This run uses the ASAP7 PDK with modified .lib files. The gates' delay, capacitance and power values were changed, so the results differ from those of the original ASAP7. The other PDK files (.lef, .gds, wire RC) are unchanged.

File: config.mk
export PLATFORM = asap7
export DESIGN_NAME = mux_lut_cell_flat
export DESIGN_NICKNAME = d
export VERILOG_FILES = /design/src/rtl/mux_lut_cell_if.sv /design/src/rtl/mux_lut_cell.sv /design/src/flat_wrapper.sv
export SDC_FILE = /design/constraint.sdc
export NUM_CORES = 1
export LEC_CHECK = 0
export BC_NLDM_LIB_FILES = /design/modified/asap7sc7p5t_AO_RVT_FF_nldm_211120.lib /design/modified/asap7sc7p5t_INVBUF_RVT_FF_nldm_220122.lib /design/modified/asap7sc7p5t_OA_RVT_FF_nldm_211120.lib /design/modified/asap7sc7p5t_SIMPLE_RVT_FF_nldm_211120.lib /design/modified/asap7sc7p5t_SEQ_RVT_FF_nldm_220123.lib
export BUFFER_PORTS_ARGS = -buffer_cell BUFx4_ASAP7_75t_R
export CELL_PAD_IN_SITES_DETAIL_PLACEMENT = 2
export CELL_PAD_IN_SITES_GLOBAL_PLACEMENT = 2
export CORE_MARGIN = 1
export CORE_UTILIZATION = 33
export CORNER = BC
export DETAILED_ROUTE_END_ITERATION = 8
export PLACE_DENSITY_LB_ADDON = 0.1
export SYNTH_ARGS = -nofsm -noshare
export SYNTH_HDL_FRONTEND = slang
export SYNTH_SLANG_ARGS = --single-unit
File: constraint.sdc
# times in ps, capacitances in fF
create_clock -name clk -period 110 [get_ports clk]
set_input_delay 11 -clock clk [delete_from_list [all_inputs] [get_ports clk]]
set_output_delay 11 -clock clk [all_outputs]
set_load 3 [all_outputs]
File: src/rtl/mux_lut_cell_if.sv
// Evaluation and serial-configuration signals of one mux_lut_cell, grouped so
// that one handle connects a cell to its driver.
interface mux_lut_cell_if #(
  parameter int K = 2
);
  localparam int T = 1 << K;

  logic           in_valid;
  logic [K-1:0]   in_bits;
  logic           y;
  logic           y_valid;
  logic           cfg_en;
  logic           cfg_bit;
  logic           cfg_busy;
  logic           cfg_done;
  logic [T-1:0]   table_o;

  modport master (
    output in_valid, in_bits, cfg_en, cfg_bit,
    input  y, y_valid, cfg_busy, cfg_done, table_o
  );

  modport slave (
    input  in_valid, in_bits, cfg_en, cfg_bit,
    output y, y_valid, cfg_busy, cfg_done, table_o
  );
endinterface

File: src/rtl/mux_lut_cell.sv
// Run-time configurable K-input logic cell: a 2^K:1 mux tree over a truth-table
// register that is reloaded serially, LSB first, without stalling evaluation.
module mux_lut_cell #(
  parameter int K       = 2,
  parameter bit REG_OUT = 1'b1
) (
  input  logic            clk,
  input  logic            rst,
  mux_lut_cell_if.slave   bus
);
  localparam int T = 1 << K;
  localparam logic [T-1:0] AND_TABLE = {1'b1, {(T-1){1'b0}}};
  localparam logic [K:0]   T_CNT     = (K+1)'(T);
  localparam logic [K:0]   CNT_ONE   = {{K{1'b0}}, 1'b1};

  typedef enum logic {RUN, LOAD} state_t;

  state_t         state;
  logic [T-1:0]   active;
  logic [T-1:0]   shadow;
  logic [T-1:0]   shifted;
  logic [K:0]     cnt;
  logic [K:0]     cnt_inc;
  logic           commit;
  logic           cfg_busy_r;
  logic           cfg_done_r;
  logic [K:0][T-1:0] lvl;
  logic           mux_out;

  // Level l of the tree is selected by in_bits[l]; in_bits[K-1] drives the root.
  always_comb begin
    lvl    = '0;
    lvl[0] = active;
    for (int unsigned l = 0; l < K; l++) begin
      for (int unsigned i = 0; i < T/2; i++) begin
        if (i < (T >> (l+1)))
          lvl[l+1][i] = bus.in_bits[l] ? lvl[l][2*i+1] : lvl[l][2*i];
      end
    end
    mux_out = lvl[K][0];
  end

  always_comb begin
    shifted = {bus.cfg_bit, shadow[T-1:1]};
    cnt_inc = ((state == RUN) ? '0 : cnt) + CNT_ONE;
    commit  = bus.cfg_en && (cnt_inc == T_CNT);
  end

  always_ff @(posedge clk) begin
    if (rst) begin
      active     <= AND_TABLE;
      shadow     <= '0;
      cnt        <= '0;
      state      <= RUN;
      cfg_busy_r <= 1'b0;
      cfg_done_r <= 1'b0;
    end else begin
      cfg_done_r <= 1'b0;
      if (bus.cfg_en) begin
        shadow <= shifted;
        if (commit) begin
          active     <= shifted;
          cnt        <= '0;
          state      <= RUN;
          cfg_busy_r <= 1'b0;
          cfg_done_r <= 1'b1;
        end else begin
          cnt        <= cnt_inc;
          state      <= LOAD;
          cfg_busy_r <= 1'b1;
        end
      end
    end
  end

  generate
    if (REG_OUT) begin : g_reg
      logic y_r;
      logic y_valid_r;
      always_ff @(posedge clk) begin
        if (rst) begin
          y_r       <= 1'b0;
          y_valid_r <= 1'b0;
        end else begin
          y_valid_r <= bus.in_valid;
          if (bus.in_valid) y_r <= mux_out;
        end
      end
      assign bus.y       = y_r;
      assign bus.y_valid = y_valid_r;
    end else begin : g_comb
      assign bus.y       = mux_out;
      assign bus.y_valid = bus.in_valid;
    end
  endgenerate

  assign bus.cfg_busy = cfg_busy_r;
  assign bus.cfg_done = cfg_done_r;
  assign bus.table_o  = active;
endmodule

File: src/flat_wrapper.sv
// flat-port wrapper written by rule: the top's interface ports become plain ports
module mux_lut_cell_flat 
#(
  parameter int K       = 2,
  parameter bit REG_OUT = 1'b1
)
  (clk, rst, bus_in_valid, bus_in_bits, bus_cfg_en, bus_cfg_bit, bus_y, bus_y_valid, bus_cfg_busy, bus_cfg_done, bus_table_o);
  mux_lut_cell_if #(.K(K)) bus_i ();
  input  logic clk;
  input  logic rst;
  input wire logic [$bits(bus_i.in_valid)-1:0] bus_in_valid;
  input wire logic [$bits(bus_i.in_bits)-1:0] bus_in_bits;
  input wire logic [$bits(bus_i.cfg_en)-1:0] bus_cfg_en;
  input wire logic [$bits(bus_i.cfg_bit)-1:0] bus_cfg_bit;
  output wire logic [$bits(bus_i.y)-1:0] bus_y;
  output wire logic [$bits(bus_i.y_valid)-1:0] bus_y_valid;
  output wire logic [$bits(bus_i.cfg_busy)-1:0] bus_cfg_busy;
  output wire logic [$bits(bus_i.cfg_done)-1:0] bus_cfg_done;
  output wire logic [$bits(bus_i.table_o)-1:0] bus_table_o;
  assign bus_i.in_valid = bus_in_valid;
  assign bus_i.in_bits = bus_in_bits;
  assign bus_i.cfg_en = bus_cfg_en;
  assign bus_i.cfg_bit = bus_cfg_bit;
  assign bus_y = bus_i.y;
  assign bus_y_valid = bus_i.y_valid;
  assign bus_cfg_busy = bus_i.cfg_busy;
  assign bus_cfg_done = bus_i.cfg_done;
  assign bus_table_o = bus_i.table_o;
  mux_lut_cell #(.K(K), .REG_OUT(REG_OUT)) u_core (.clk(clk), .rst(rst), .bus(bus_i));
endmodule
File: asap7_excerpts/config.mk
# Excerpt of asap7/config.mk
# A value set with ?= is a default, which the design's own settings replace.
export DONT_USE_CELLS          = *x1p*_ASAP7* *xp*_ASAP7*
export DONT_USE_CELLS          += SDF* ICG*
export PLACE_DENSITY ?= 0.60
export MIN_ROUTING_LAYER       ?= M2
export MIN_CLK_ROUTING_LAYER   ?= M4
export MAX_ROUTING_LAYER       ?= M7
File: asap7_excerpts/tech.lef
# Excerpt of asap7/lef/asap7_tech_1x_201209.lef
LAYER M1
  TYPE ROUTING ;
  DIRECTION VERTICAL ;
  PITCH 0.036 ;
  WIDTH 0.018 ;
END M1
LAYER M2
  TYPE ROUTING ;
  DIRECTION HORIZONTAL ;
  WIDTH 0.018 ;
  PITCH 0.045 0.036 ;
END M2
LAYER M3
  TYPE ROUTING ;
  DIRECTION VERTICAL ;
  PITCH 0.036 ;
  WIDTH 0.018 ;
END M3
LAYER M4
  TYPE ROUTING ;
  DIRECTION HORIZONTAL ;
  PITCH 0.048 ;
  WIDTH 0.024 ;
END M4
LAYER M5
  TYPE ROUTING ;
  DIRECTION VERTICAL ;
  PITCH 0.048 ;
  WIDTH 0.024 ;
END M5
LAYER M6
  TYPE ROUTING ;
  DIRECTION HORIZONTAL ;
  PITCH 0.064 ;
  WIDTH 0.032 ;
END M6
LAYER M7
  TYPE ROUTING ;
  DIRECTION VERTICAL ;
  PITCH 0.064 ;
  WIDTH 0.032 ;
  TYPE ROUTING ;
  DIRECTION VERTICAL ;
END M7
# Excerpt of asap7/lef/asap7sc7p5t_28_R_1x_220121a.lef
SITE asap7sc7p5t
  CLASS CORE ;
  SIZE 0.054 BY 0.270 ;
END asap7sc7p5t
File: asap7_excerpts/setRC.tcl
# Excerpt of asap7/setRC.tcl
# kohm/um and fF/um, for estimates until the routed wires are extracted.
set_layer_rc -layer M2 -resistance 4.62311E-02 -capacitance 1.84542E-01
set_layer_rc -layer M3 -resistance 3.63251E-02 -capacitance 1.53955E-01
set_layer_rc -layer M4 -resistance 2.03083E-02 -capacitance 1.89434E-01
set_layer_rc -layer M5 -resistance 1.93005E-02 -capacitance 1.71593E-01
set_layer_rc -layer M6 -resistance 1.18619E-02 -capacitance 1.76146E-01
set_layer_rc -layer M7 -resistance 1.25311E-02 -capacitance 1.47030E-01
set_wire_rc -signal -resistance 3.23151E-02 -capacitance 1.73323E-01
set_wire_rc -clock -resistance 5.13971E-02 -capacitance 1.44549E-01
File: asap7_excerpts/modified/cells.lib
/* Modified .lib (not the original ASAP7 values) */
/* An excerpt, not the whole library; the values are the modified ones that the flow read. It holds,
   for a selection of cell families, the type with the most instances after synthesis of the first
   run. Some cells of the worst setup path after layout of the first run are included. Some of that
   path's arcs have their delay table, with only the index points near the path's slews and loads.
   The other tables are samples, cut to their first index points. Units and nominal conditions, the
   same in each file, are given once. Everything else is left out. */
/* /design/modified/asap7sc7p5t_AO_RVT_FF_nldm_211120.lib (modified) */
library (asap7sc7p5t_AO_RVT_FF_nldm_211120) {
  delay_model : table_lookup;
  capacitive_load_unit (1,ff);
  leakage_power_unit : "1pW";
  time_unit : "1ps";
  voltage_unit : "1V";
  nom_voltage : 0.77;
  lu_table_template (delay_template_7x7_x1) {
    variable_1 : input_net_transition;
    variable_2 : total_output_net_capacitance;
  }
  cell (AO21x1_ASAP7_75t_R) {
    area : 0.08748;
    leakage_power () {
      value : 57.4106;
    }
    pin (Y) {
      direction : output;
      function : "(A1 * A2) + (B)";
      timing () {
        related_pin : "A1";
        timing_sense : positive_unate;
        timing_type : combinational;
        cell_rise (delay_template_7x7_x1) {
          index_1 ("5, 10");
          index_2 ("0.72, 1.44, 2.88");
          values ( \
            "8.4908, 10.0572, 12.8628", \
            "9.09537, 10.6643, 13.4662" \
          );
        }
      }
    }
    pin (A1) {
      direction : input;
      capacitance : 0.570407;
    }
    pin (A2) {
      direction : input;
      capacitance : 0.583439;
    }
    pin (B) {
      direction : input;
      capacitance : 0.583706;
    }
  }
}
/* /design/modified/asap7sc7p5t_INVBUF_RVT_FF_nldm_220122.lib (modified) */
library (asap7sc7p5t_INVBUF_RVT_FF_nldm_211120) {
  lu_table_template (delay_template_7x7_x1) {
    variable_1 : input_net_transition;
    variable_2 : total_output_net_capacitance;
  }
  power_lut_template (power_template_7x7_x1) {
    variable_1 : input_transition_time;
    variable_2 : total_output_net_capacitance;
  }
  cell (BUFx4_ASAP7_75t_R) {
    area : 0.10206;
    pin (Y) {
      direction : output;
      function : "A";
      timing () {
        related_pin : "A";
        timing_sense : positive_unate;
        timing_type : combinational;
        cell_fall (delay_template_7x7_x1) {
          index_1 ("5, 10");
          index_2 ("2.88, 5.76");
          values ( \
            "14.7789, 16.7797", \
            "15.9533, 17.9907" \
          );
        }
      }
    }
    pin (A) {
      direction : input;
      capacitance : 0.669261;
    }
  }
  cell (BUFx6f_ASAP7_75t_R) {
    area : 0.1458;
    leakage_power () {
      value : 195.697;
    }
    pin (Y) {
      direction : output;
      function : "A";
    }
    pin (A) {
      direction : input;
      capacitance : 1.53313;
    }
  }
  cell (INVx1_ASAP7_75t_R) {
    area : 0.04374;
    leakage_power () {
      value : 15.0035;
    }
    pin (Y) {
      direction : output;
      function : "!A";
      internal_power () {
        related_pin : "A";
        rise_power (power_template_7x7_x1) {
          index_1 ("5, 10");
          index_2 ("0.72, 1.44, 2.88");
          values ( \
            "0.143625, 0.14792, 0.151445", \
            "0.138286, 0.140871, 0.143488" \
          );
        }
      }
    }
    pin (A) {
      direction : input;
      capacitance : 0.847808;
    }
  }
  cell (INVx4_ASAP7_75t_R) {
    area : 0.08748;
    pin (Y) {
      direction : output;
      function : "!A";
      timing () {
        related_pin : "A";
        timing_sense : negative_unate;
        timing_type : combinational;
        cell_fall (delay_template_7x7_x1) {
          index_1 ("10, 20, 40, 80");
          index_2 ("2.88, 5.76");
          values ( \
            "4.14146, 5.71635", \
            "5.20497, 7.2594", \
            "6.51265, 9.28801", \
            "8.05752, 11.7201" \
          );
        }
      }
    }
    pin (A) {
      direction : input;
      capacitance : 3.21569;
    }
  }
}
/* /design/modified/asap7sc7p5t_OA_RVT_FF_nldm_211120.lib (modified) */
library (asap7sc7p5t_OA_RVT_FF_nldm_211120) {
  lu_table_template (delay_template_7x7_x1) {
    variable_1 : input_net_transition;
    variable_2 : total_output_net_capacitance;
  }
  power_lut_template (power_template_7x7_x1) {
    variable_1 : input_transition_time;
    variable_2 : total_output_net_capacitance;
  }
  cell (OA211x2_ASAP7_75t_R) {
    area : 0.11664;
    leakage_power () {
      value : 43.948;
    }
    pin (Y) {
      direction : output;
      function : "(A1 * B * C) + (A2 * B * C)";
      timing () {
        related_pin : "A1";
        timing_sense : positive_unate;
        timing_type : combinational;
        cell_rise (delay_template_7x7_x1) {
          index_1 ("5, 10, 20");
          index_2 ("1.44, 2.88, 5.76");
          values ( \
            "13.5513, 15.5704, 18.9053", \
            "14.5451, 16.4972, 19.8482", \
            "16.4585, 18.458, 21.7963" \
          );
        }
      }
      internal_power () {
        related_pin : "C";
        when : "(!A1 * A2 * B)";
        rise_power (power_template_7x7_x1) {
          index_1 ("5, 10");
          index_2 ("1.44, 2.88, 5.76");
          values ( \
            "0.331363, 0.340026, 0.353359", \
            "0.32829, 0.33666, 0.350108" \
          );
        }
      }
    }
    pin (A1) {
      direction : input;
      capacitance : 0.557401;
    }
    pin (A2) {
      direction : input;
      capacitance : 0.587532;
    }
    pin (B) {
      direction : input;
      capacitance : 0.450128;
    }
    pin (C) {
      direction : input;
      capacitance : 0.460679;
    }
  }
}
/* /design/modified/asap7sc7p5t_SIMPLE_RVT_FF_nldm_211120.lib (modified) */
library (asap7sc7p5t_SIMPLE_RVT_FF_nldm_250407) {
  lu_table_template (delay_template_7x7) {
    variable_1 : input_net_transition;
    variable_2 : total_output_net_capacitance;
  }
  cell (AND5x2_ASAP7_75t_R) {
    area : 0.2916;
    cell_leakage_power : 63.0386;
    leakage_power () {
      value : 63.0386;
    }
    pin (Y) {
      direction : output;
      function : "(A * B * C * D * E)";
      timing () {
        related_pin : "A";
        timing_sense : positive_unate;
        timing_type : combinational;
        cell_rise (delay_template_7x7) {
          index_1 ("5, 10");
          index_2 ("5.76, 11.52");
          values ( \
            "15.6847, 20.5833", \
            "16.3221, 21.2299" \
          );
        }
      }
    }
    pin (A) {
      direction : input;
      capacitance : 0.945368;
    }
    pin (B) {
      direction : input;
      capacitance : 0.903582;
    }
    pin (C) {
      direction : input;
      capacitance : 0.931239;
    }
    pin (D) {
      direction : input;
      capacitance : 0.902268;
    }
    pin (E) {
      direction : input;
      capacitance : 0.892072;
    }
  }
  cell (NAND2x1_ASAP7_75t_R) {
    area : 0.08748;
    cell_leakage_power : 38.7021;
    leakage_power () {
      value : 38.7021;
    }
    pin (Y) {
      direction : output;
      function : "(!A) + (!B)";
      timing () {
        related_pin : "A";
        timing_sense : negative_unate;
        timing_type : combinational;
        cell_rise (delay_template_7x7) {
          index_1 ("5, 10, 20");
          index_2 ("0.72, 1.44, 2.88");
          values ( \
            "6.35905, 8.0009, 11.1924", \
            "7.70306, 9.35472, 12.568", \
            "10.0813, 12.0465, 15.3865" \
          );
        }
      }
    }
    pin (A) {
      direction : input;
      capacitance : 1.07898;
    }
    pin (B) {
      direction : input;
      capacitance : 1.08055;
    }
  }
  cell (NOR2x1_ASAP7_75t_R) {
    area : 0.08748;
    cell_leakage_power : 21.1015;
    leakage_power () {
      value : 21.1015;
    }
    pin (Y) {
      direction : output;
      function : "(!A * !B)";
      timing () {
        related_pin : "A";
        timing_sense : negative_unate;
        timing_type : combinational;
        cell_rise (delay_template_7x7) {
          index_1 ("5, 10, 20");
          index_2 ("0.72, 1.44, 2.88");
          values ( \
            "3.84408, 4.91434, 7.00762", \
            "4.53456, 5.63898, 7.74273", \
            "5.42412, 6.74089, 9.0785" \
          );
        }
      }
    }
    pin (A) {
      direction : input;
      capacitance : 1.12212;
    }
    pin (B) {
      direction : input;
      capacitance : 1.13732;
    }
  }
  cell (OR2x2_ASAP7_75t_R) {
    area : 0.08748;
    cell_leakage_power : 82.2352;
    leakage_power () {
      value : 82.2352;
    }
    pin (Y) {
      direction : output;
      function : "(A) + (B)";
      timing () {
        related_pin : "A";
        timing_sense : positive_unate;
        timing_type : combinational;
        cell_rise (delay_template_7x7) {
          index_1 ("5, 10, 20");
          index_2 ("1.44, 2.88");
          values ( \
            "7.42752, 8.65228", \
            "8.23909, 9.46067", \
            "9.76867, 10.9902" \
          );
        }
      }
    }
    pin (A) {
      direction : input;
      capacitance : 0.465036;
    }
    pin (B) {
      direction : input;
      capacitance : 0.463354;
    }
  }
}
/* /design/modified/asap7sc7p5t_SEQ_RVT_FF_nldm_220123.lib (modified) */
library (asap7sc7p5t_SEQ_RVT_FF_nldm_220123) {
  lu_table_template (delay_template_7x7) {
    variable_1 : input_net_transition;
    variable_2 : total_output_net_capacitance;
  }
  power_lut_template (passive_power_template_7x1) {
    variable_1 : input_transition_time;
  }
  cell (DFFHQNx1_ASAP7_75t_R) {
    area : 0.2916;
    leakage_power () {
      value : 70.8281;
    }
    pin (QN) {
      direction : output;
      function : "IQN";
      timing () {
        related_pin : "CLK";
        timing_sense : non_unate;
        timing_type : rising_edge;
        cell_rise (delay_template_7x7) {
          index_1 ("10, 20");
          index_2 ("2.88, 5.76, 11.52, 23.04");
          values ( \
            "29.0877, 35.1181, 45.6593, 65.7198", \
            "30.8027, 36.8206, 47.3522, 67.419" \
          );
        }
      }
    }
    pin (CLK) {
      direction : input;
      capacitance : 0.579431;
      internal_power () {
        when : "(!D * !QN)";
        fall_power (passive_power_template_7x1) {
          index_1 ("5, 10");
          values ( \
            "0.678842, 0.673363" \
          );
        }
      }
    }
    pin (D) {
      direction : input;
      capacitance : 0.689698;
    }
    ff (IQN,IQNN) {
      clocked_on : "CLK";
      next_state : "!D";
    }
  }
}
The following results are with the modified .lib, not the original.
* Cells and area after synthesis of the first run, for the excerpt's cell types
Cells by type:
- DFFHQNx1 | number 14, area of all instances 4.082 µm²
- INVx1 | number 13, area of all instances 0.569 µm²
- OA211x2 | number 7, area of all instances 0.816 µm²
- NAND2x1 | number 6, area of all instances 0.525 µm²
- AO21x1 | number 3, area of all instances 0.262 µm²
- OR2x2 | number 2, area of all instances 0.175 µm²
- AND5x2 | number 1, area of all instances 0.292 µm²
- BUFx6f | number 1, area of all instances 0.146 µm²
- INVx4 | number 1, area of all instances 0.087 µm²
- NOR2x1 | number 1, area of all instances 0.087 µm²
- types not in the excerpt (8) | number 13, area of all instances 1.341 µm²
- total | number 62, area of all instances 8.384 µm²

* Worst setup path after layout of the first run, arc by arc
With extracted wires. A load is pins plus wire; the timer also models wire resistance, so a delay can differ from the table's value at that load.
Launch: kind reg-to-output, launch clock arrival 24.7 ps
Arc by arc:
- DFFHQNx1 | arc CLK -> QN, edges rise -> rise, input wire delay 0.0 ps, input slew 14.9 ps, load capacitance 6.85 fF, cell delay 37.7 ps
- INVx4 | arc A -> Y, edges rise -> fall, input wire delay 0.4 ps, input slew 32.8 ps, load capacitance 1.82 fF, cell delay 5.1 ps
- BUFx4 | arc A -> Y, edges fall -> fall, input wire delay 0.1 ps, input slew 6.3 ps, load capacitance 3.26 fF, cell delay 15.2 ps
End of the path: arrival time 83.8 ps, data required time 99.0 ps, path slack 15.2 ps

The following results are with the modified .lib, not the original.
==> summary.md, run 1 <==
| Metric | Value |
|---|---|
| Worst setup margin | 15.2 ps |
| Seq/Total Area, Yosys | 48.7% |
| WS Path Type | register to primary output |
| Postcts setup bufs | 0 |
| Share of cells above drive strength 1 | 43.0% |
| Dpl cells | 111 |
| XOR/XNOR share of the synthesized area | 0% |
| Later-pin clock latency in the skew report | 25 ps |
| Required time of the critical path | 99 ps |
| Wl on M2 | 64 um |
| CTS tree | built |
| CP delay by family, top | flip-flops |
| M3 WL | 64 um |
| Detailed Route Iter0 Violations | 11 |
| Setup crit end kind | primary output |
| Largest net degree at the start of global routing | 9 |
| P&R area growth vs syn | 31.3% |
| Global-route wire length before repair | 263 um |
| Unrepaired setup endpoints after global routing | no |
| Max-slew headroom | 89.8% |
| Via density | 4.95 |
| DP HPWL | 122 um |
| Area after DPL | 10.7 um2 |
| Largest area contributor in the netlist | DFFHQNx1 |
| Core area | 24.1 um2 |
| Number of hold violations in the final report | 0 |
| Setup Viol. Count Final | 0 |
| Antenna cells | 0 |
| Root buf cell | BUFx2 |
| Pre-antenna DRT Iters | 3 |
| Hold_sp | rst |
| WL M4 | 9 um |
| Synth top area share | 48.7% |
| Fin. max-slew vios | 0 |
| P_leak | 3.55 nW |
| Tot Pwr | 0.000348 W |
| Tot GR Track Use | 4.25% |
| Die Ht | 7.04 um |
| DR vias | 569 |
| # Max-Cap Violations | 0 |
| Flop-to-flop setup slack | 23 ps |
| CP cell instances | INVx4 -> BUFx4 |
| Yosys cell types | 18 |
| Reg-to-Reg Start | u_core.state |
| Hold depth | 3 |
| # nets final | 88 |
| H-tree Lvls | 1 |
| R2R Path End | u_core.bus.table_o[3] |
| Total CTS buffers | 3 |
| Post-synthesis simple-gate area fraction | 17.0% |
| Final Instance Area | 11.0 um2 |
| Status | finished, final reports clean |
| Synthesis Warnings | 1 |
| Row cnt | 18 |
| DRC viols | 0 |
| IO Pins | 15 |
| Worst-Margin Slew | 32.8 ps |
| Buffers on Ports | 14 |
| Final Skew | 1.84 ps |
| Min Tclk post-route | 94.8 ps |
| Post-synthesis compound-gate area fraction | 22.6% |
| Clk buf depth | 2 |
| Reg2Reg Depth | 4 |
| Die area | 49.6 um2 |
| Number of buffers and inverters on the critical path | 2 |
| Pwr Density | 31,600 nW/um2 |
| CTS sink cnt | 14 |
| WL/cell | 1.28 um |
| Max incr delay on CP | 38 ps |
| Crit-path slowest cell | DFFHQNx1 |
| Adder-cell area share of the yosys netlist | 0% |
| Net Count, Synth | 69 |
| Routed Antenna Nets | 0 |
| Fmax | 10.6 GHz |
| Setup TNS | 0 ps |
| Starting Density | 34.7% |
| Place WS | 21.2 ps |
| Type of the worst min-delay path | primary input to register |
| Number of global-route vias before repair | 579 |
| RD Place Congestion | 0.467 |
| Largest family of logic cells by synthesized area | compound AO/OA/AOI/OAI gates |
| CP arrival | 84 ps |
| Crit-path max FO | 5 |
| Cell Count, Final, Fillers Out | 115 |
| Crit path launch type | register |
| Post-Syn Instances | 62 |
| Critical Path Stages | 2 |
| Final worst-path cycle share | 86.2% |
| Gr ovfl total | 0 |
| Worst-path clk slew | 15 ps |
| Cell area after synthesis | 8.38 um2 |
| Drt total wl | 147 um |
| Syn_area_per_cell | 0.135 um2 |
| Peak supply drop | 10,600 uV |
| Synthesized flop and latch total | 14 |
| Largest cells by area after synthesis | DFFHQNx1 49%, OA211x2 9.7%, INVx1 6.8%, NAND2x1 6.3%, OAI22x1 5.2% |
| Worst Hold End | u_core.cnt[1] |
| DIE WIDTH | 7.04 um |
-- sequential cells by signal, indices dropped and copies added (netlist names) --
name and flops:
u_core.bus.table_o 4, u_core.bus.y_valid 1, u_core.cnt 3, u_core.bus.cfg_done 1, u_core.bus.y 1, u_core.state 1, u_core.shadow 3
-- synthesized netlist by cell type --
cell type  number
NAND2x1         6
BUFx6f          1
INVx1          13
OAI22x1         3
DFFHQNx1       14
AO32x1          1
INVx2           3
INVx4           1
NOR2x1          1
AND2x2          1
AOI21x1         1
OR2x2           2
OR3x1           2
OA211x2         7
OA22x2          1
AND3x1          1
AO21x1          3
AND5x2          1
-- final cells by class --
type | instances | area, um2
Timing Repair Buffer | 15 | 1.50
Multi-Input combinational cell | 30 | 3.32
Inverter | 17 | 0.831
Fill cell | 159 | 13.1
Tap cell | 36 | 1.05
Sequential cell | 14 | 4.08
Clock buffer | 3 | 0.219
-- per-stage QoR --
stage | util [%] | hold WS [ps]
after CTS | 45.6 | 2.15
after floorplan | - | 11.5
final | 45.6 | 2.53
after detailed placement | 44.4 | 23.6
after global placement | 44.4 | 23.6
after global routing | 45.6 | 1.65
-- routing by layer --
metal  vias to the layer above  share of wire, %  global-route usage, %
M1                         237                 -                      -
M2                         295                44                   8.95
M3                          26                44                   7.46
M7                           -                 0                      0
M4                          11               6.1                   1.67
M6                           0                 0                      0
M5                           0               5.4                   3.07
-- where the power goes --
part	total (W)	switching, W	internal (W)
Sequential	0.000192	0.00000753	0.000185
Combinational	0.0000509	0.0000217	0.0000292
Clock	0.000105	0.0000646	0.0000400
Total	0.000348	0.0000939	0.000254
-- how the worst max path moves through the flow --
stage                 start                    end  slack, ps
2_1_floorplan  u_core.state  u_core.bus.table_o[3]         18
4_1_cts        u_core.state           bus_cfg_busy         15
6_report       u_core.state           bus_cfg_busy         15
5_1_grt        u_core.state           bus_cfg_busy         12
3_5_place_dp   u_core.state  u_core.bus.table_o[3]         21
3_3_place_gp   u_core.state  u_core.bus.table_o[3]         22
-- cell usage in the layout (no fill, tap or decap) --
cell / Yosys / final
AND3x1: 1 / 1
OA211x2: 7 / 7
AO32x1: 1 / 1
INVx4: 1 / 1
NOR2x1: 1 / 1
INVx2: 3 / 3
OA22x2: 1 / 1
OR2x2: 2 / 2
NAND2x1: 6 / 6
AND5x2: 1 / 1
OR3x1: 2 / 2
DFFHQNx1: 14 / 14
INVx1: 13 / 13
OAI22x1: 3 / 3
AND2x2: 1 / 1
AO21x1: 3 / 3
BUFx4: 0 / 14
AOI21x1: 1 / 1
BUFx2: 0 / 4
-- worst min-delay path, stage by stage --
cell,delay (ps)
BUFx4,12
NOR2x1,3
AO32x1,9
-- timing repair --
| action | in CTS | in global routing |
|---|---|---|
| setup endpoints to repair | 0 | 0 |
| endpoints found under the hold margin | 1 | 0 |
| gates resized for setup | 0 | 0 |
| hold buffers | 1 | 0 |
-- cell families after synthesis --
family                 count (synthesis)
AOI/OAI and AO/OA                     16
buffers and inverters                 18
DFF                                   14
and+or+nand+nor                       14
No activity file was read; power rests on OpenSTA's default activity.
==> run 2: changes to the inputs <==
Settings changed: CORE_UTILIZATION 33 to 35.
Clock period 110 ps to 120 ps, I/O delays scaled along.
The following results are with the modified .lib, not the original.
==> summary.md, run 2 (synthesized netlist as in run 1, its figures left out) <==
| Metric | Value |
|---|---|
| Hold_sp | rst |
| Worst setup margin | 23.8 ps (+8.57 ps) |
| Crit path launch type | register |
| Antenna cells | 0 (unchanged) |
| Final worst-path cycle share | 80.2% |
| R2R Path End | u_core.bus.table_o[3] |
| CTS sink cnt | 14 (unchanged) |
| P&R area growth vs syn | 32.7% |
| Gr ovfl total | 0 (unchanged) |
| Root buf cell | BUFx2 |
| H-tree Lvls | 1 (unchanged) |
| Switching power | 0.0000906 W (-3.5%) |
| Worst-path clk slew | 16 ps (about the same) |
| Crit-path max FO | 5 (unchanged) |
| Required time of the critical path | 108 ps (+9 ps) |
| DIE WIDTH | 6.89 um (-2.1%) |
| Max FFs per register | 4 (unchanged) |
| Setup crit end kind | primary output |
| Crit-path slowest cell | DFFHQNx1 |
| Commonest cells after routing, fill and taps aside | 14 x BUFx4, 14 x DFFHQNx1, 13 x INVx1, 7 x OA211x2, 6 x NAND2x1 |
| Clk buf depth | 2 (unchanged) |
| WS Path Type | register to primary output |
| Core area | 22.3 um2 (-7.6%) |
| CP cell instances | INVx4 -> BUFx4 |
| Number of cells upsized or downsized after cts | 0 (unchanged) |
| Routed Antenna Nets | 0 (unchanged) |
| Number of hold violations in the final report | 0 (unchanged) |
| Type of the worst min-delay path | primary input to register |
| Fmax | 10.4 GHz |
| Global-route wire length before repair | 237 um (-9.9%) |
| WL/cell | 1.28 um (+0.19%) |
| Place WS | 31.2 ps (+9.93 ps) |
| Tot GR Track Use | 3.97% (-0.28 points) |
| Share of cells above drive strength 1 | 43.8% (+0.71 points) |
| Largest net degree at the start of global routing | 9 (unchanged) |
| Reg2Reg Depth | 4 (unchanged) |
| M3 WL | 62 um (-3.1%) |
| Gate power share | 12.8% (-1.8 points) |
| Setup TNS | 0 ps (unchanged) |
| Fin. max-slew vios | 0 (unchanged) |
| WL M4 | 10 um (+11%) |
| DRC viols | 0 (unchanged) |
| Die area | 47.5 um2 (-4.1%) |
| Max-slew headroom | 89.7% (about the same) |
| Later-pin clock latency in the skew report | 25 ps (about the same) |
| Status | finished, final reports clean |
| Number of global-route vias before repair | 564 (-2.6%) |
| Max incr delay on CP | 38 ps (about the same) |
| Via density | 4.77 (-3.6%) |
| Die Ht | 6.89 um (-2.1%) |
| Total CTS buffers | 3 (unchanged) |
| Pre-antenna DRT Iters | 3 (unchanged) |
| Setup Viol. Count Final | 0 (unchanged) |
| Final Skew | 1.68 ps (-0.161 ps) |
| Postcts setup bufs | 0 (unchanged) |
| Final core utilization | 49.9% (+4.3 points) |
| RD Place Congestion | 0.467 (about the same) |
| Tot Pwr | 0.000363 W (+4.3%) |
| Detailed Route Iter0 Violations | 9 (-2) |
| Starting Density | 37.6% (+2.9 points) |
| DP HPWL | 116 um (-5.2%) |
| Unrepaired setup endpoints after global routing | no |
| Sw frac | 25.0% (-2.0 points) |
| Buffers on Ports | 14 (unchanged) |
| IO Pins | 15 (unchanged) |
| Min Tclk post-route | 96.2 ps |
| Pwr Density | 32,600 nW/um2 (+3.2%) |
| # nets final | 88 (unchanged) |
| Hold depth | 3 (unchanged) |
| CTS tree | built |
| Peak supply drop | 8620 uV (-19%) |
| Proportion of power drawn by flip-flops and latches | 48.5% (-6.8 points) |
| Wl on M2 | 64 um (unchanged) |
| Worst-Margin Slew | 32.9 ps (+0.0934 ps) |
| Reg-to-Reg Start | u_core.state |
| DR vias | 544 (-4.4%) |
| Drt total wl | 146 um (-0.68%) |
| Hold Slack | 3.14 ps (+0.605 ps) |
| Flop-to-flop setup slack | 33 ps (+10 ps) |
| Worst Hold End | u_core.cnt[1] |
| CP arrival | 84 ps (about the same) |
| Row cnt | 17 (-1) |
| P_leak | 3.66 nW (+3.2%) |
| Int Power | 0.000272 W (+7.2%) |
| CP startpoint | u_core.state |
| # Max-Cap Violations | 0 (unchanged) |
| Clk pwr share | 38.7% (+8.6 points) |
-- run 2: cell count changes in the layout (fill, tap and decap cells not counted), sizes merged --
cell | previous run | this run
BUF | 18 | 19
-- run 2: critical path, delay by kind of cell (launching register included) --
family | cells | cell delay, ps
buffers and inverters | 2 | 20
flip-flops | 1 | 38
-- run 2: how the worst max path moves through the flow --
stage | to | slack (ps)
after floorplan | u_core.bus.table_o[3] | 28
after global placement | u_core.bus.table_o[3] | 32
after detailed placement | u_core.bus.table_o[3] | 31
after CTS | bus_cfg_busy | 23
after global routing | bus_cfg_busy | 21
final | bus_cfg_busy | 24
-- run 2: what timing repair did --
action                                  CTS  global route
endpoints found under the setup margin    0             0
hold buffers                              1             0
endpoints found under the hold margin     1             0
-- run 2: per-layer routing --
metal	global-route usage [%]	part of all wire, %
M2	8.15	44
M3	7.15	42
M4	1.72	6.8
M5	2.63	5.5
M6	0	0
M7	0	0
-- run 2: final cells by class --
| class | instances | area, um2 |
|---|---|---|
| flip-flops and latches | 14 | 4.08 |
| well taps | 34 | 0.991 |
| multi-input cells | 30 | 3.32 |
| fillers | 148 | 11.2 |
| inverters | 17 | 0.831 |
| clock buffers | 4 | 0.394 |
| repair buffers | 15 | 1.50 |
-- run 2: power groups by stage --
stage	Clock (W)	Sequential [W]	Combinational [W]
6_report	0.000140	0.000176	0.0000464
5_1_grt	0.000148	0.000176	0.0000486
4_1_cts	0.000143	0.000176	0.0000472
3_5_place_dp	0	0.000182	0.0000461
3_3_place_gp	0	0.000182	0.0000459
2_1_floorplan	0	0.000181	0.0000302
-- run 2: metrics by stage --
step	cells	cell area (um2)
floorplan	62	8.38
global route	114	11.1
global placement	109	10.7
detailed placement	109	10.7
finish	114	11.1
CTS	114	11.1
==> run 3: changes to the inputs <==
Settings changed: CORE_UTILIZATION 35 to 33.
Clock period 120 ps to 90 ps, I/O delays scaled along.
The following results are with the modified .lib, not the original.
==> summary.md, run 3 (synthesized netlist as in run 1, its figures left out) <==
| Metric | Value |
|---|---|
| Status | finished, final reports clean |
| Buffers on Ports | 14 (unchanged) |
| CTS tree | built |
| Number of buffers and inverters on the critical path | 1 (-1) |
| Clk buf depth | 2 (unchanged) |
| Unrepaired setup endpoints after global routing | no |
| Max incr delay on CP | 27 ps (-11 ps) |
| Crit-path max FO | 2 (-3) |
| Final Skew | 2.20 ps (+0.521 ps) |
| Via density | 4.75 (-0.55%) |
| Setup Viol. Count Final | 0 (unchanged) |
| WL/cell | 1.19 um (-7.2%) |
| P_leak | 4.11 nW (+12%) |
| Pwr Density | 38,600 nW/um2 (+18%) |
| Hold Slack | 1.27 ps (-1.87 ps) |
| Die area | 49.6 um2 (+4.3%) |
| Worst-path clk slew | 14 ps (-2 ps) |
| Crit path launch type | register |
| Crit-path slowest cell | DFFHQNx1 |
| Worst path most repeated cell | OA211x2 |
| Worst-Margin Slew | 30.4 ps (-2.45 ps) |
| # nets final | 94 (+6.8%) |
| Global-route wire length before repair | 261 um (+10%) |
| IO Pins | 15 (unchanged) |
| Required time of the critical path | 114 ps (+6 ps) |
| Tot GR Track Use | 4.11% (+0.14 points) |
| Root buf cell | BUFx2 |
| Fmax | 11.3 GHz |
| Pre-antenna DRT Iters | 2 (-1) |
| Cell Count, Final, Fillers Out | 122 (+7.0%) |
| Area after DPL | 11.0 um2 (+3.1%) |
| WS Path Type | register to register |
| Max-slew headroom | 90.5% (+0.77 points) |
| Gr ovfl total | 0 (unchanged) |
| RD Place Congestion | 0.462 (-0.92%) |
| Total CTS buffers | 3 (unchanged) |
| CTS sink cnt | 14 (unchanged) |
| Dpl cells | 114 (+4.6%) |
| Largest net degree at the start of global routing | 9 (unchanged) |
| Final Instance Area | 11.6 um2 (+4.5%) |
| DIE WIDTH | 7.04 um (+2.1%) |
| Number of hold violations in the final report | 0 (unchanged) |
| CP arrival | 112 ps (+27 ps) |
| Drt total wl | 145 um (-0.68%) |
| Max FFs per register | 4 (unchanged) |
| DRC viols | 0 (unchanged) |
| Fin. max-slew vios | 0 (unchanged) |
| CP cell instances | BUFx3 -> NAND2x1 -> OA211x2 -> OR3x1 -> OA211x2 |
| Starting Density | 34.7% (-2.9 points) |
| Detailed Route Iter0 Violations | 24 (+15) |
| CP delay by family, top | compound AO/OA/AOI/OAI gates |
| DR vias | 579 (+6.4%) |
| Core area | 24.1 um2 (+8.2%) |
| H-tree Lvls | 1 (unchanged) |
| Die Ht | 7.04 um (+2.1%) |
| DP HPWL | 119 um (+2.4%) |
| # Max-Cap Violations | 0 (unchanged) |
| Later-pin clock latency in the skew report | 25 ps (about the same) |
| Row cnt | 18 (+1) |
| Peak supply drop | 11,300 uV (+31%) |
| Type of the worst min-delay path | primary input to register |
| Share of cells above drive strength 1 | 48.8% (+5.1 points) |
| Routed Antenna Nets | 0 (unchanged) |
| Min Tclk post-route | 88.1 ps |
| Number of global-route vias before repair | 620 (+9.9%) |
| Critical Path Stages | 5 (+3) |
| Commonest cells after routing, fill and taps aside | 13 x INVx1, 13 x BUFx4, 13 x DFFHQNx1, 7 x OA211x2 |
| Final core utilization | 48.1% (-1.7 points) |
| Reg2Reg Depth | 5 (+1) |
| P&R area growth vs syn | 38.6% |
| Setup crit end kind | register |
| Hold depth | 2 (-1) |
| Setup TNS | 0 ps (unchanged) |
| Antenna cells | 0 (unchanged) |
| Final worst-path cycle share | 97.9% |
## run 3: area by class of cell
cell class / count / area [um2]
Fill cell: 175 / 12.5
Sequential cell: 14 / 4.10
Multi-Input combinational cell: 30 / 3.32
Timing Repair Buffer: 21 / 2.03
Tap cell: 36 / 1.05
Inverter: 17 / 0.831
Clock buffer: 4 / 0.292
## run 3: report_power, final
part / switching, W / internal (W)
Combinational: 0.0000285 / 0.0000392
Clock: 0.0000827 / 0.0000638
Sequential: 0.00000808 / 0.000226
Total: 0.000119 / 0.000329
## run 3: final timing paths
| path | from | end | slack [ps] |
|---|---|---|---|
| setup / recovery | u_core.bus.table_o[1] | u_core.bus.y | 2 |
| hold / removal | bus_cfg_bit | u_core.bus.table_o[3] | 1 |
| setup reg to reg | u_core.bus.table_o[1] | u_core.bus.y | 2 |
| hold reg to reg | u_core.shadow[3] | u_core.bus.table_o[2] | 24 |
## run 3: metal layers
layer | part of all wire (%) | wire length (um) | track usage [%] | vias to the layer above
M1 | - | - | - | 250
M3 | 44 | 64 | 7.65 | 21
M2 | 46 | 67 | 9.12 | 299
M7 | 0 | 0 | 0 | -
M5 | 4.1 | 6 | 1.96 | 0
M4 | 4.8 | 7 | 1.50 | 9
M6 | 0 | 0 | 0 | 0
## run 3: through the flow
stage               power [W]  setup WS, ps
floorplan            0.000282        -0.680
global placement     0.000307          5.55
detailed placement   0.000308          3.21
CTS                  0.000452        0.0371
global route         0.000461         0.700
finish               0.000448          1.86
## run 3: repair_timing
item	CTS	global route
resized for setup	0	1
setup buffers	2	0
hold endpoints to repair	2	0
endpoints found under the setup margin	1	1
gates cloned	0	0
hold buffers	2	0
